File: src/rtl/hit_trg_count.sv
// Trigger-board rate/health monitor: per-window event counters on trigger strobes
// plus width-qualified pulse monitors on a selectable hit pair and busy line.

module htc_mon #(
   parameter int WIDTH = 4
) (
   input  logic clk_i,
   input  logic rst_i,
   input  logic clr_i,
   input  logic act_i,
   output logic cnt_o,
   output logic err_o
);
   localparam int LW = $clog2(WIDTH + 1);

   typedef enum logic [1:0] {IDLE, ACTIVE, HELD} state_e;

   state_e        state_q, state_d;
   logic [LW-1:0] len_q, len_d;

   always_ff @(posedge clk_i) begin
      if (rst_i) begin
         state_q <= IDLE;
         len_q   <= '0;
      end else begin
         state_q <= state_d;
         len_q   <= len_d;
      end
   end

   always_comb begin
      state_d = state_q;
      len_d   = len_q;
      cnt_o   = 1'b0;
      err_o   = 1'b0;
      case (state_q)
         IDLE: if (act_i) begin
            if (WIDTH <= 1) begin
               cnt_o   = 1'b1;
               state_d = HELD;
            end else begin
               len_d   = LW'(1);
               state_d = ACTIVE;
            end
         end
         ACTIVE: if (act_i) begin
            len_d = len_q + 1'b1;
            if (len_d == LW'(WIDTH)) begin
               cnt_o   = 1'b1;
               state_d = HELD;
            end
         end else begin
            err_o   = 1'b1;
            state_d = IDLE;
         end
         HELD: if (!act_i) state_d = IDLE;
         default: state_d = IDLE;
      endcase
      // window close restarts qualification so a selection change never mixes channels
      if (clr_i) state_d = IDLE;
   end
endmodule

module htc_cnt #(
   parameter int W = 16
) (
   input  logic         clk_i,
   input  logic         rst_i,
   input  logic         close_i,
   input  logic [1:0]   inc_i,
   output logic [W-1:0] cnt_o
);
   logic [W-1:0] acc_q, acc_d, out_q, base;
   logic [W:0]   sum;

   // an event in the close cycle belongs to the new window
   always_comb begin
      base  = close_i ? '0 : acc_q;
      sum   = {1'b0, base} + {{(W-1){1'b0}}, inc_i};
      acc_d = sum[W] ? '1 : sum[W-1:0];
   end

   always_ff @(posedge clk_i) begin
      if (rst_i) begin
         acc_q <= '0;
         out_q <= '0;
      end else begin
         acc_q <= acc_d;
         if (close_i) out_q <= acc_q;
      end
   end

   assign cnt_o = out_q;
endmodule

module hit_trg_count #(
   parameter int   HIT_WIDTH        = 4,
   parameter int   BUSY_WIDTH       = 4,
   parameter logic MONIT_HIT_0_IDLE = 1'b0,
   parameter logic MONIT_HIT_1_IDLE = 1'b0,
   parameter logic MONIT_BUSY_IDLE  = 1'b0
) (
   input  logic        clk_in,
   input  logic        rst_in,
   input  logic [7:0]  hit_syn_in,
   input  logic [1:0]  busy_syn_in,
   input  logic        hit_start_in,
   input  logic        update_end_in,
   input  logic        eff_trg_in,
   input  logic        coincid_trg_in,
   input  logic        logic_match_in,
   input  logic        ext_trg_syn_in,
   input  logic [2:0]  hit_monit_fix_sel_in,
   input  logic        busy_monit_fix_sel_in,
   output logic [2:0]  hit_monit_sel_out,
   output logic [7:0]  hit_monit_err_cnt_out,
   output logic [7:0]  busy_monit_err_cnt_out,
   output logic [31:0] hit_monit_cnt_0_out,
   output logic [31:0] hit_monit_cnt_1_out,
   output logic [15:0] busy_monit_cnt_out,
   output logic [15:0] hit_start_cnt_out,
   output logic [15:0] logic_match_cnt_out,
   output logic [15:0] eff_trg_cnt_out,
   output logic [15:0] coincid_trg_cnt_out,
   output logic [15:0] ext_trg_cnt_out
);
   logic       hs_prev_q, lm_prev_q, eff_prev_q, co_prev_q, ext_prev_q, upd_prev_q;
   logic [2:0] sel_q;
   logic       bsel_q;
   logic       close;
   logic       h0_cnt, h0_err, h1_cnt, h1_err, b_cnt, b_err;
   logic       h0_act, h1_act, b_act;

   assign close = update_end_in & ~upd_prev_q;

   always_ff @(posedge clk_in) begin
      if (rst_in) begin
         hs_prev_q  <= 1'b0;
         lm_prev_q  <= 1'b0;
         eff_prev_q <= 1'b0;
         co_prev_q  <= 1'b0;
         ext_prev_q <= 1'b0;
         upd_prev_q <= 1'b0;
         sel_q      <= '0;
         bsel_q     <= 1'b0;
      end else begin
         hs_prev_q  <= hit_start_in;
         lm_prev_q  <= logic_match_in;
         eff_prev_q <= eff_trg_in;
         co_prev_q  <= coincid_trg_in;
         ext_prev_q <= ext_trg_syn_in;
         upd_prev_q <= update_end_in;
         if (close) begin
            sel_q  <= hit_monit_fix_sel_in;
            bsel_q <= busy_monit_fix_sel_in;
         end
      end
   end

   assign h0_act = hit_syn_in[sel_q] ^ MONIT_HIT_0_IDLE;
   assign h1_act = hit_syn_in[sel_q + 3'd1] ^ MONIT_HIT_1_IDLE;
   assign b_act  = busy_syn_in[bsel_q] ^ MONIT_BUSY_IDLE;
   assign hit_monit_sel_out = sel_q;

   htc_mon #(.WIDTH(HIT_WIDTH)) u_mon_h0 (.clk_i(clk_in), .rst_i(rst_in), .clr_i(close),
      .act_i(h0_act), .cnt_o(h0_cnt), .err_o(h0_err));
   htc_mon #(.WIDTH(HIT_WIDTH)) u_mon_h1 (.clk_i(clk_in), .rst_i(rst_in), .clr_i(close),
      .act_i(h1_act), .cnt_o(h1_cnt), .err_o(h1_err));
   htc_mon #(.WIDTH(BUSY_WIDTH)) u_mon_b (.clk_i(clk_in), .rst_i(rst_in), .clr_i(close),
      .act_i(b_act), .cnt_o(b_cnt), .err_o(b_err));

   htc_cnt #(.W(8)) u_cnt_herr (.clk_i(clk_in), .rst_i(rst_in), .close_i(close),
      .inc_i({h0_err & h1_err, h0_err ^ h1_err}), .cnt_o(hit_monit_err_cnt_out));
   htc_cnt #(.W(8)) u_cnt_berr (.clk_i(clk_in), .rst_i(rst_in), .close_i(close),
      .inc_i({1'b0, b_err}), .cnt_o(busy_monit_err_cnt_out));
   htc_cnt #(.W(32)) u_cnt_h0 (.clk_i(clk_in), .rst_i(rst_in), .close_i(close),
      .inc_i({1'b0, h0_cnt}), .cnt_o(hit_monit_cnt_0_out));
   htc_cnt #(.W(32)) u_cnt_h1 (.clk_i(clk_in), .rst_i(rst_in), .close_i(close),
      .inc_i({1'b0, h1_cnt}), .cnt_o(hit_monit_cnt_1_out));
   htc_cnt #(.W(16)) u_cnt_b (.clk_i(clk_in), .rst_i(rst_in), .close_i(close),
      .inc_i({1'b0, b_cnt}), .cnt_o(busy_monit_cnt_out));
   htc_cnt #(.W(16)) u_cnt_hs (.clk_i(clk_in), .rst_i(rst_in), .close_i(close),
      .inc_i({1'b0, hit_start_in & ~hs_prev_q}), .cnt_o(hit_start_cnt_out));
   htc_cnt #(.W(16)) u_cnt_lm (.clk_i(clk_in), .rst_i(rst_in), .close_i(close),
      .inc_i({1'b0, logic_match_in & ~lm_prev_q}), .cnt_o(logic_match_cnt_out));
   htc_cnt #(.W(16)) u_cnt_eff (.clk_i(clk_in), .rst_i(rst_in), .close_i(close),
      .inc_i({1'b0, eff_trg_in & ~eff_prev_q}), .cnt_o(eff_trg_cnt_out));
   htc_cnt #(.W(16)) u_cnt_co (.clk_i(clk_in), .rst_i(rst_in), .close_i(close),
      .inc_i({1'b0, coincid_trg_in & ~co_prev_q}), .cnt_o(coincid_trg_cnt_out));
   htc_cnt #(.W(16)) u_cnt_ext (.clk_i(clk_in), .rst_i(rst_in), .close_i(close),
      .inc_i({1'b0, ext_trg_syn_in & ~ext_prev_q}), .cnt_o(ext_trg_cnt_out));
endmodule

File: config.mk
export PLATFORM = asap7
export DESIGN_NAME = hit_trg_count
export DESIGN_NICKNAME = d
export VERILOG_FILES = /design/src/rtl/hit_trg_count.sv
export SDC_FILE = /design/constraint.sdc
export NUM_CORES = 1
export LEC_CHECK = 0
export BUFFER_PORTS_ARGS = -buffer_cell BUFx3_ASAP7_75t_R
export CAP_MARGIN = 15
export CORE_UTILIZATION = 64
export CORNER = BC
export DETAILED_ROUTE_END_ITERATION = 7
export PLACE_DENSITY = 0.83
export SETUP_SLACK_MARGIN = 40.0
export SYNTH_ARGS = -nofsm -noshare
export SYNTH_HDL_FRONTEND = slang
export SYNTH_SLANG_ARGS = --single-unit
export TNS_END_PERCENT = 30
File: constraint.sdc
# times in ps, capacitances in fF
create_clock -name clk_in -period 660 [get_ports clk_in]
set_input_delay 66 -clock clk_in [delete_from_list [all_inputs] [get_ports clk_in]]
set_output_delay 66 -clock clk_in [all_outputs]
set_load 3 [all_outputs]
Word-level counts from Yosys, hierarchy flattened
Cells that the tools add are included. Widths: inputs -> output; s select.

Reductions and logical operators: 13. $add $sub $neg: 14. Mux-type cells: 65. Bitwise gates (word level): 14. Multipliers: 0. Eq/ne operators: 21. Divide/modulo/power cells: 0. Shifts and indexed selects: 0. Magnitude comparators: 3.

Operator list (number): $mux 16 (12); $mux 32 (4); $add 16x1->17 (6); $add 32x1->33 (2); $mux 8 (4); $mux 2 (12); $mux 1 (19); $mux 3 (6); $pmux 2 s3 (3); $pmux 3 s2 (3); $reduce_and 3->1 (6); $add 3x1->3 const B (4); $ne 2x1->1 const B (6); $add 8x1->9 (1); $add 8x2->9 (1); $eq 3x3->1 const B (3); $ne 3x3->1 const B (3); $lt 3x4->1 const B (2); $and 1x1->1 (7); $bmux 1 s3 (2); $eq 2x1->1 const B (3); $eq 2x2->1 const B (3); $logic_not 2->1 (3); $ne 2x2->1 const B (3); 5 further kinds (12).

Bits of input ports: 22. Logic and storage cells: 164. Register bits: 377. Bits in writable memories: 0. Output and inout port bits: 179. Bits in latches: 0. Memories: 0. Memory bits (read-only): 0.

Depth between registers and ports, before layout
Gate-level depths: netlist of run 1.

Depth in word-level cells: 8. Gate-level depth with buffers: 14.

Modules after synthesis
Synthesis of run 1 repeated with hierarchy kept, for this count alone.

Cells, all modules: 2065. Area total of the unflattened synthesis: 271.217 um^2.

By module, submodules not included: htc_cnt (u_cnt_b ...) (cells an instance 178, times used 6, area each 23.649 um^2, sequential area each 9.331 um^2); htc_cnt (u_cnt_h0 ...) (cells an instance 339, times used 2, area each 44.571 um^2, sequential area each 18.662 um^2); htc_cnt (u_cnt_berr ...) (cells an instance 79, times used 2, area each 10.643 um^2, sequential area each 4.666 um^2); htc_mon (cells an instance 30, times used 3, area each 3.572 um^2, sequential area each 1.458 um^2); hit_trg_count (cells an instance 71, times used 1, area each 8.179 um^2, sequential area each 2.916 um^2).

Worst setup path before layout of run 1
Ideal clock, no wire load.

Path type: input-to-reg. Start: input port update_end_in. End: register u_cnt_herr.acc_q[0]. Slack: 313.5 ps. Buffers on the path: 5. Stages on the path: 13. Arrival: 332.6 ps. Cells stage by stage: BUFx6f > BUFx3 > BUFx2 > BUFx2 > BUFx2 > AO21x1 > OR2x2 > FAx1 > INVx1 > OR3x1 > OR3x1 > OR4x1 > AOI21x1.

Cells in the longest elaborated chain, start to end: 4.

RTL lines: start: declaration (line 108) `input logic update_end_in,`; $and 1x1->1 (line 134) `assign close = update_end_in & ~upd_prev_q;`; $mux 8 (line 78) `base = close_i ? '0 : acc_q;`; $add 8x2->9 (line 79) `sum = {1'b0, base} + {{(W-1){1'b0}}, inc_i};`; $mux 8 (line 80) `acc_d = sum[W] ? '1 : sum[W-1:0];`; end signal: assignment (line 85) `acc_q <= '0;`; end signal: assignment (line 88) `acc_q <= acc_d;`; end: declaration (line 73) `logic [W-1:0] acc_q, acc_d, out_q, base;`.

Every way passes these cells. A chain may end at the register's enable or synchronous reset.

Final worst setup path of run 1
Start: register upd_prev_q. End: register u_cnt_h0.acc_q[5].

Cells in the longest elaborated chain, start to end: 5.

RTL lines: start: declaration (line 127) `logic hs_prev_q, lm_prev_q, eff_prev_q, co_prev_q, ext_prev_q, upd_prev_q;`; start signal: assignment (line 152) `upd_prev_q <= update_end_in;`; $not 1->1 (line 134); $and 1x1->1 (line 134); $mux 32 (line 78); $add 32x1->33 (line 79); $mux 32 (line 80); end signal: assignment (line 85); end signal: assignment (line 88); end: declaration (line 73).

Every way passes these cells.

==> insert_results.sql, run 1 <==
INSERT INTO impl_metrics (metric_group, metric, value, unit) VALUES
('sta', 'worst_slew_pin_slew', '256.6', 'ps'),
('finish', 'synthToLayoutAreaGrowth', '8.750', '%'),
('synthesis', 'synthArstFlopShare', '0', ''),
('critical_path', 'cp_num_cells', '7', ''),
('critical_path', 'reg2regPathDepth', '7', ''),
('synthesis', 'yosys.cell_count.top_type', 'DFFHQNx1_ASAP7_75t_R', ''),
('sta', 'final_period_minus_worst_setup_slack', '440.5', 'ps'),
('synthesis', 'count_of_unique_library_cells_instantiated_by_yosys', '30', ''),
('routing', 'drt_iter0_markers', '459', ''),
('routing', 'drt_first_pass_iters', '4', ''),
('critical_path', 'max_fo_critical_path', '87', ''),
('sta', 'fin_crit_sh', '0.6674', ''),
('synthesis', 'postSynthAreaPerCell', '0.1294', 'µm²'),
('placed_design', 'port_buffers', '200', ''),
('global_routing', 'first_pass_grt_wire_length', '7.898', 'mm'),
('routing', 'm4RoutedLength', '456', 'µm'),
('routing', 'dr.max_layer_used', 'M5', ''),
('routing', 'dr_total_vias', '18080', ''),
('sta', 'timing.final.max_slew_violations', '0', ''),
('floorplan', 'die_w', '22.30', 'µm'),
('routing', 'post-route-drc-count', '0', ''),
('clocking', 'cts.clk_slew.worst_paths', '13', 'ps'),
('critical_path', 'crit_path_end_kind', 'flop', ''),
('critical_path', 'worst-path-buf-inv', '1', ''),
('routing', 'vias_cell', '7.760', ''),
('critical_path', 'endpoint', 'u_cnt_h0.acc_q[5]', ''),
('floorplan', 'floorplan.io_pins', '201', ''),
('floorplan', 'num_rows', '74', ''),
('floorplan', 'initial_core_util', '0.6516', ''),
('clocking', 'clock_latency', '76', 'ps'),
('clocking', 'cts_tree', 'built', ''),
('finish', 'num-nets-final', '2176', ''),
('job', 'number_of_maximum_capacitance_violations', '0', ''),
('synthesis', 'ys_seq_area_frac', '0.4170', ''),
('sta', 'hold_viol_final', '0', ''),
('sta', 'grt_setup_unrepaired', 'no', ''),
('synthesis', 'synth_seq_cells', '377', ''),
('floorplan', 'fp.coreArea', '404.6', 'µm²'),
('critical_path', 'worst-r2r-setup-slack', '220', 'ps'),
('critical_path', 'timing.rr.end', 'u_cnt_h0.acc_q[5]', ''),
('critical_path', 'worst_setup_path_startpoint', 'upd_prev_q', ''),
('placed_design', 'placed_cells', '2251', ''),
('global_routing', 'grt_max_degree', '118', ''),
('critical_path', 'reg2reg_from', 'upd_prev_q', ''),
('worst_hold_path', 'hp-class', 'in -> reg', ''),
('critical_path', 'critical-path-top-delay-family', 'simple AND/OR/NAND/NOR gates', ''),
('synthesis', 'post_synth_instance_area', '263.6', 'µm²'),
('sta', 'timing.fmax', '2270', 'MHz'),
('critical_path', 'cell_by_cell_trace_of_the_critical_path', 'AND2x6 -> OR3x1 -> OR3x1 -> OR4x1 -> OR4x1 -> BUFx3 -> OAI22x1', ''),
('run_status', 'outcome', 'complete, no violations', ''),
('clocking', 'root_buffer', 'BUFx4_ASAP7_75t_R', ''),
('critical_path', 'worst_setup_path_start_kind', 'flop', ''),
('critical_path', 'worst_ep_arrival_time', '499', 'ps'),
('global_routing', 'global_routing_usage_summed_across_all_routing_layers', '0.1164', ''),
('critical_path', 'setup_crit_path_kind', 'reg -> reg', ''),
('synthesis', 'netlist_top_cells_area', 'DFFHQNx1_ASAP7_75t_R 42%, OA211x2_ASAP7_75t_R 9.0%, NAND2x1_ASAP7_75t_R 7.3%', ''),
('critical_path', 'timing.critical_path.required', '718', 'ps'),
('synthesis', 'library_cell_occupying_the_most_area_in_the_post_synthesis_netlist', 'DFFHQNx1_ASAP7_75t_R', ''),
('synthesis', 'yosysWarningCount', '1', ''),
('routing', 'm3RoutedLength', '2.412', 'mm'),
('floorplan', 'die-area', '497.1', 'µm²'),
('finish', 'diodes', '0', ''),
('routing', 'antenna_left', '0', ''),
('synthesis', 'syn-num-nets', '2061', ''),
('critical_path', 'crit_slowest_cell', 'OR4x1_ASAP7_75t_R', ''),
('clocking', 'tritoncts_buffers', '43', ''),
('sta', 'finalSetupViolCount', '0', ''),
('synthesis', 'synth.top_cell.area_share', '0.4170', ''),
('global_routing', 'grt_pass1_vias', '16101', ''),
('clocking', 'postCtsSetupRepairBufs', '0', ''),
('power', 'cell_area_power_density', '6312', 'nW/µm²');
-- power by group --
group	leakage, nW	internal [mW]	switching (mW)
clock network	8.35	0.368	0.302
registers	61.6	0.899	0.0153
logic	116	0.0983	0.126
total	186	1.37	0.443
-- cell type report --
cell class              count  area [µm²]
multi-input cells        1223       129.8
clock buffers              72       10.00
inverters                 289       12.67
clock inverters             2      0.3937
flip-flops and latches    377       109.9
fillers                  2050       117.9
repair buffers            219       19.51
well taps                 148       4.316
-- cells in the final DEF, fill, tap and decap left out, drive strengths merged, types with 2 or more instances in the layout --
cell type | netlist | routed
XOR2 | 4 | 4
AND2 | 23 | 23
AND3 | 32 | 32
AO32 | 2 | 2
INV | 289 | 290
OAI21 | 43 | 43
NOR2 | 54 | 54
OA21 | 32 | 32
AND5 | 3 | 3
NAND3 | 2 | 2
AND4 | 4 | 4
OR2 | 46 | 46
AO221 | 4 | 4
OR5 | 36 | 36
XNOR2 | 102 | 102
OAI22 | 5 | 5
NAND2 | 219 | 219
AOI211 | 2 | 2
OR3 | 96 | 96
OA211 | 204 | 204
DFFHQN | 377 | 377
BUF | 149 | 291
AO21 | 100 | 100
OR4 | 85 | 85
AOI21 | 120 | 120
NOR3 | 3 | 3
-- repair_timing --
action	in CTS	in global routing
resized for setup	0	0
hold buffers	1	4
endpoints found under the hold margin	1	4
-- per-layer routing --
metal / track usage / vias up
M1: - / 7096
M2: 0.2754 / 9736
M3: 0.2344 / 1065
M4: 0.02835 / 183
M5: 0.02870 / 0
M6: 0 / 0
M7: 0 / -
-- flip-flops by register name, summed over array words and instances, names as in the netlist, 8 cells and up --
register	cells
u_cnt_lm.cnt_o	16
u_cnt_herr.cnt_o	8
u_cnt_h1.acc_q	32
u_cnt_lm.acc_q	16
u_cnt_hs.acc_q	16
u_cnt_eff.acc_q	16
u_cnt_ext.cnt_o	16
u_cnt_eff.cnt_o	16
u_cnt_b.cnt_o	16
u_cnt_h0.cnt_o	32
u_cnt_berr.cnt_o	8
u_cnt_herr.acc_q	8
u_cnt_h1.cnt_o	32
u_cnt_berr.acc_q	8
u_cnt_co.acc_q	16
u_cnt_hs.cnt_o	16
u_cnt_b.acc_q	16
u_cnt_co.cnt_o	16
u_cnt_h0.acc_q	32
u_cnt_ext.acc_q	16
-- worst min-delay path by stage --
stage | from | to | slack [ps] | depth (start not counted)
floorplan | u_cnt_h0.acc_q[31] | u_cnt_h0.acc_q[31] | 39 | 1
detailed placement | u_cnt_berr.acc_q[7] | u_cnt_berr.acc_q[7] | 43 | 1
CTS | logic_match_in | lm_prev_q | 0.3 | 2
finish | rst_in | u_cnt_h1.acc_q[11] | 11 | 2
global route | rst_in | u_cnt_h1.acc_q[11] | 6 | 2
global placement | u_cnt_berr.acc_q[7] | u_cnt_berr.acc_q[7] | 43 | 1
-- kinds of logic (layout without fill, tap and decap cells) --
| group | after synthesis | after routing | share of synthesized area |
|---|---|---|---|
| adder cells (fa/ha/maj) | 1 | 1 | 0.0007743 |
| AO/OA/AOI/OAI | 513 | 513 | 0.2160 |
| AND/OR/NAND/NOR | 603 | 603 | 0.2107 |
| XOR/XNOR | 106 | 106 | 0.06449 |
| flip-flops | 377 | 377 | 0.4170 |
| buffers and inverters | 438 | 582 | 0.09098 |
-- worst reg2reg max path, stage delays in order, from the launching register on --
cell and delay [ps]:
DFFHQNx2_ASAP7_75t_R 78, AND2x6_ASAP7_75t_R 60, OR3x1_ASAP7_75t_R 74, OR3x1_ASAP7_75t_R 29, OR4x1_ASAP7_75t_R 28, OR4x1_ASAP7_75t_R 88
BUFx3_ASAP7_75t_R 51, OAI22x1_ASAP7_75t_R 16
-- stage by stage --
step	util	worst slack [ps]	power [mW]	hold WS, ps	area [µm²]
after CTS	0.7079	233.1	1.812	0.2791	286.4
after global routing	0.7086	207.6	1.854	6.463	286.7
after floorplan	-	313.5	1.105	38.51	263.6
after detailed placement	0.6820	227.4	1.161	43.03	275.9
final	0.7086	219.5	1.810	10.79	286.7
after global placement	0.6812	230.8	1.159	42.65	275.6
Note: power is estimated with default switching activity, not from simulation.
==> inputs of run 2 (changes only) <==
CORE_UTILIZATION = 60   (was 64)
PLACE_DENSITY = 0.78   (was 0.83)
clock period = 460 ps   (was 660 ps; I/O delays follow)
==> insert_results.sql, run 2 (synthesized netlist as in run 1, its figures left out) <==
INSERT INTO impl_metrics (metric_group, metric, value, unit) VALUES
('run_status', 'outcome', 'complete, no violations', ''),
('routing', 'detail_route.wirelength', '5.001', 'mm'),
('critical_path', 'max_fo_critical_path', '15', ''),
('clocking', 'clock_latency', '76', 'ps'),
('power', 'leakagePower', '187.8', 'nW'),
('routing', 'dr_total_vias', '17952', ''),
('global_routing', 'first_pass_grt_wire_length', '7.966', 'mm'),
('critical_path', 'setup_crit_path_kind', 'reg -> reg', ''),
('critical_path', 'timing.rr.end', 'u_cnt_ext.acc_q[5]', ''),
('floorplan', 'fp.coreArea', '434.5', 'µm²'),
('routing', 'dr.max_layer_used', 'M6', ''),
('global_routing', 'grt_pass1_vias', '16306', ''),
('clocking', 'postCtsSetupRepairBufs', '0', ''),
('sta', 'final_period_minus_worst_setup_slack', '381.0', 'ps'),
('finish', 'mostFrequentLayoutCell', 'DFFHQNx1_ASAP7_75t_R', ''),
('routing', 'post-route-drc-count', '0', ''),
('finish', 'layout-drive-gt1-share', '0.3291', ''),
('global_routing', 'grt_remaining_overflow', '0', ''),
('routing', 'drt_iter0_markers', '481', ''),
('power', 'power.share.combinational', '0.121', ''),
('sta', 'hold_viol_final', '0', ''),
('floorplan', 'die_w', '22.96', 'µm'),
('clocking', 'cts.clk_slew.worst_paths', '12', 'ps'),
('floorplan', 'floorplan.io_pins', '201', ''),
('routing', 'vias_cell', '7.636', ''),
('clocking', 'cts_buffer_depth', '3', ''),
('floorplan', 'num_rows', '77', ''),
('power', 'maximum_vdd_drop', '4.302', 'mV'),
('power', 'fin_total_pwr', '2.638', 'mW'),
('floorplan', 'die-area', '527.2', 'µm²'),
('critical_path', 'worst_setup_path_start_kind', 'flop', ''),
('finish', 'synthToLayoutAreaGrowth', '9.402', '%'),
('power', 'cell_area_power_density', '9145', 'nW/µm²'),
('job', 'number_of_maximum_capacitance_violations', '0', ''),
('critical_path', 'reg2reg_from', 'upd_prev_q', ''),
('critical_path', 'timing.critical_path.required', '520', 'ps'),
('sta', 'grt_setup_unrepaired', 'no', ''),
('routing', 'm4RoutedLength', '423', 'µm'),
('sta', 'fin_skew', '5.041', 'ps'),
('global_routing', 'grt_max_degree', '89', ''),
('sta', 'worst_slew_pin_slew', '190.2', 'ps'),
('global_routing', 'global_routing_usage_summed_across_all_routing_layers', '0.1116', ''),
('power', 'power.internal', '1.991', 'mW'),
('placed_design', 'place_hpwl', '3.384', 'mm'),
('critical_path', 'worst_setup_path_startpoint', 'upd_prev_q', ''),
('clocking', 'tritoncts_buffers', '44', ''),
('sta', 'fin_crit_sh', '0.8284', ''),
('critical_path', 'worst-r2r-setup-slack', '79', 'ps'),
('routing', 'antenna_left', '0', ''),
('power', 'sequentialPowerShare', '0.497', ''),
('finish', 'num-nets-final', '2192', ''),
('power', 'switching_share', '0.2449', ''),
('floorplan', 'initial_core_util', '0.6068', ''),
('sta', 'slew_headroom', '0.4057', ''),
('critical_path', 'endpoint', 'u_cnt_ext.acc_q[5]', ''),
('critical_path', 'worst_ep_arrival_time', '441', 'ps'),
('critical_path', 'cell_by_cell_trace_of_the_critical_path', 'BUFx3 -> AO21x1 -> OR5x1 -> OR4x1 -> OR5x1 -> OR2x2 -> OR4x1 -> AOI21x1', ''),
('finish', 'final_cell_mix', '376 x DFFHQNx1_ASAP7_75t_R, 288 x INVx1_ASAP7_75t_R, 218 x NAND2x1_ASAP7_75t_R', ''),
('clocking', 'cts.sink_count', '377', ''),
('sta', 'finalSetupViolCount', '0', ''),
('routing', 'm3RoutedLength', '2.491', 'mm'),
('critical_path', 'worst-path-buf-inv', '1', ''),
('critical_path', 'critical-path-max-stage-delay', '67', 'ps'),
('critical_path', 'cp_num_cells', '8', ''),
('placed_design', 'port_buffers', '200', ''),
('routing', 'avgRoutedWirePerCell', '2.127', 'µm'),
('clocking', 'cts-resized-gates', '0', ''),
('routing', 'drt_first_pass_iters', '4', ''),
('clocking', 'postCtsHoldBufs', '10', ''),
('critical_path', 'crit_slowest_cell', 'DFFHQNx2_ASAP7_75t_R', ''),
('power', 'share_of_total_power_in_the_clock_network', '0.382', ''),
('clocking', 'root_buffer', 'BUFx4_ASAP7_75t_R', ''),
('worst_hold_path', 'hp-class', 'in -> reg', ''),
('sta', 'timing.final.max_slew_violations', '0', ''),
('finish', 'diodes', '0', ''),
('placed_design', 'place_congestion', '0.5735', ''),
('sta', 'timing.fmax', '2624', 'MHz'),
('power', 'power.net_switching', '646.0', 'µW'),
('critical_path', 'reg2regPathDepth', '8', ''),
('routing', 'wirelength_m2', '1.927', 'mm'),
('clocking', 'cts_tree', 'built', ''),
('sta', 'fin_tns_setup', '0', 'ps'),
('floorplan', 'die_h', '22.96', 'µm'),
('clocking', 'cts_htree_levels', '2', ''),
('critical_path', 'critical-path-top-delay-family', 'simple AND/OR/NAND/NOR gates', ''),
('critical_path', 'crit_path_end_kind', 'flop', '');
[run 2: cell types whose count changed in the layout (fill, tap and decap cells not counted), sizes merged]
cell	delta
BUF	+17
CKINVDC	-1
INV	-1
[run 2: area by class of cell]
class / instances / area, µm²
Inverter: 289 / 12.67
Multi-Input combinational cell: 1223 / 129.8
Clock buffer: 74 / 10.73
Sequential cell: 377 / 109.9
Tap cell: 154 / 4.491
Timing Repair Buffer: 234 / 20.72
Fill cell: 2269 / 146.1
[run 2: worst min-delay path by stage]
stage                                       start                    to  slack [ps]  depth (start not counted)
after global routing      hit_monit_fix_sel_in[2]  hit_monit_sel_out[2]         0.4                          3
after floorplan                u_cnt_h0.acc_q[31]    u_cnt_h0.acc_q[31]          39                          1
after global placement         u_cnt_h0.acc_q[31]    u_cnt_h0.acc_q[31]          41                          1
after detailed placement       u_cnt_h0.acc_q[31]    u_cnt_h0.acc_q[31]          42                          1
after CTS                          busy_syn_in[1]    u_mon_b.state_q[1]           1                          3
final                     hit_monit_fix_sel_in[2]  hit_monit_sel_out[2]           7                          3
[run 2: worst reg2reg max path, stage by stage, from the launching register on]
cell and delay (ps):
DFFHQNx2_ASAP7_75t_R 67, BUFx3_ASAP7_75t_R 34, AO21x1_ASAP7_75t_R 24, OR5x1_ASAP7_75t_R 46
OR4x1_ASAP7_75t_R 38, OR5x1_ASAP7_75t_R 42, OR2x2_ASAP7_75t_R 26, OR4x1_ASAP7_75t_R 67
AOI21x1_ASAP7_75t_R 22
[run 2: power groups by stage]
stage	registers (mW)	logic, mW	clock network, mW
CTS	1.31	0.320	1.02
finish	1.31	0.319	1.01
floorplan	1.35	0.240	0
global route	1.31	0.334	1.06
global placement	1.35	0.315	0
detailed placement	1.35	0.317	0
[run 2: stage by stage]
stage / instance area (µm²) / worst slack [ps] / cells / util / hold WS [ps]
after floorplan: 263.6 / 118.0 / 2038 / - / 38.51
after global placement: 276.8 / 92.37 / 2265 / 0.6371 / 40.97
after detailed placement: 276.8 / 88.99 / 2265 / 0.6371 / 41.51
after CTS: 288.3 / 80.26 / 2349 / 0.6635 / 1.404
after global routing: 288.4 / 67.93 / 2351 / 0.6638 / 0.4125
final: 288.4 / 78.95 / 2351 / 0.6638 / 7.016
[run 2: metal layers]
| layer | GRT usage | up-vias |
|---|---|---|
| M1 | - | 7127 |
| M3 | 0.2313 | 916 |
| M6 | 0 | 0 |
| M5 | 0.02527 | 2 |
| M2 | 0.2559 | 9724 |
| M4 | 0.03064 | 183 |
| M7 | 0 | - |
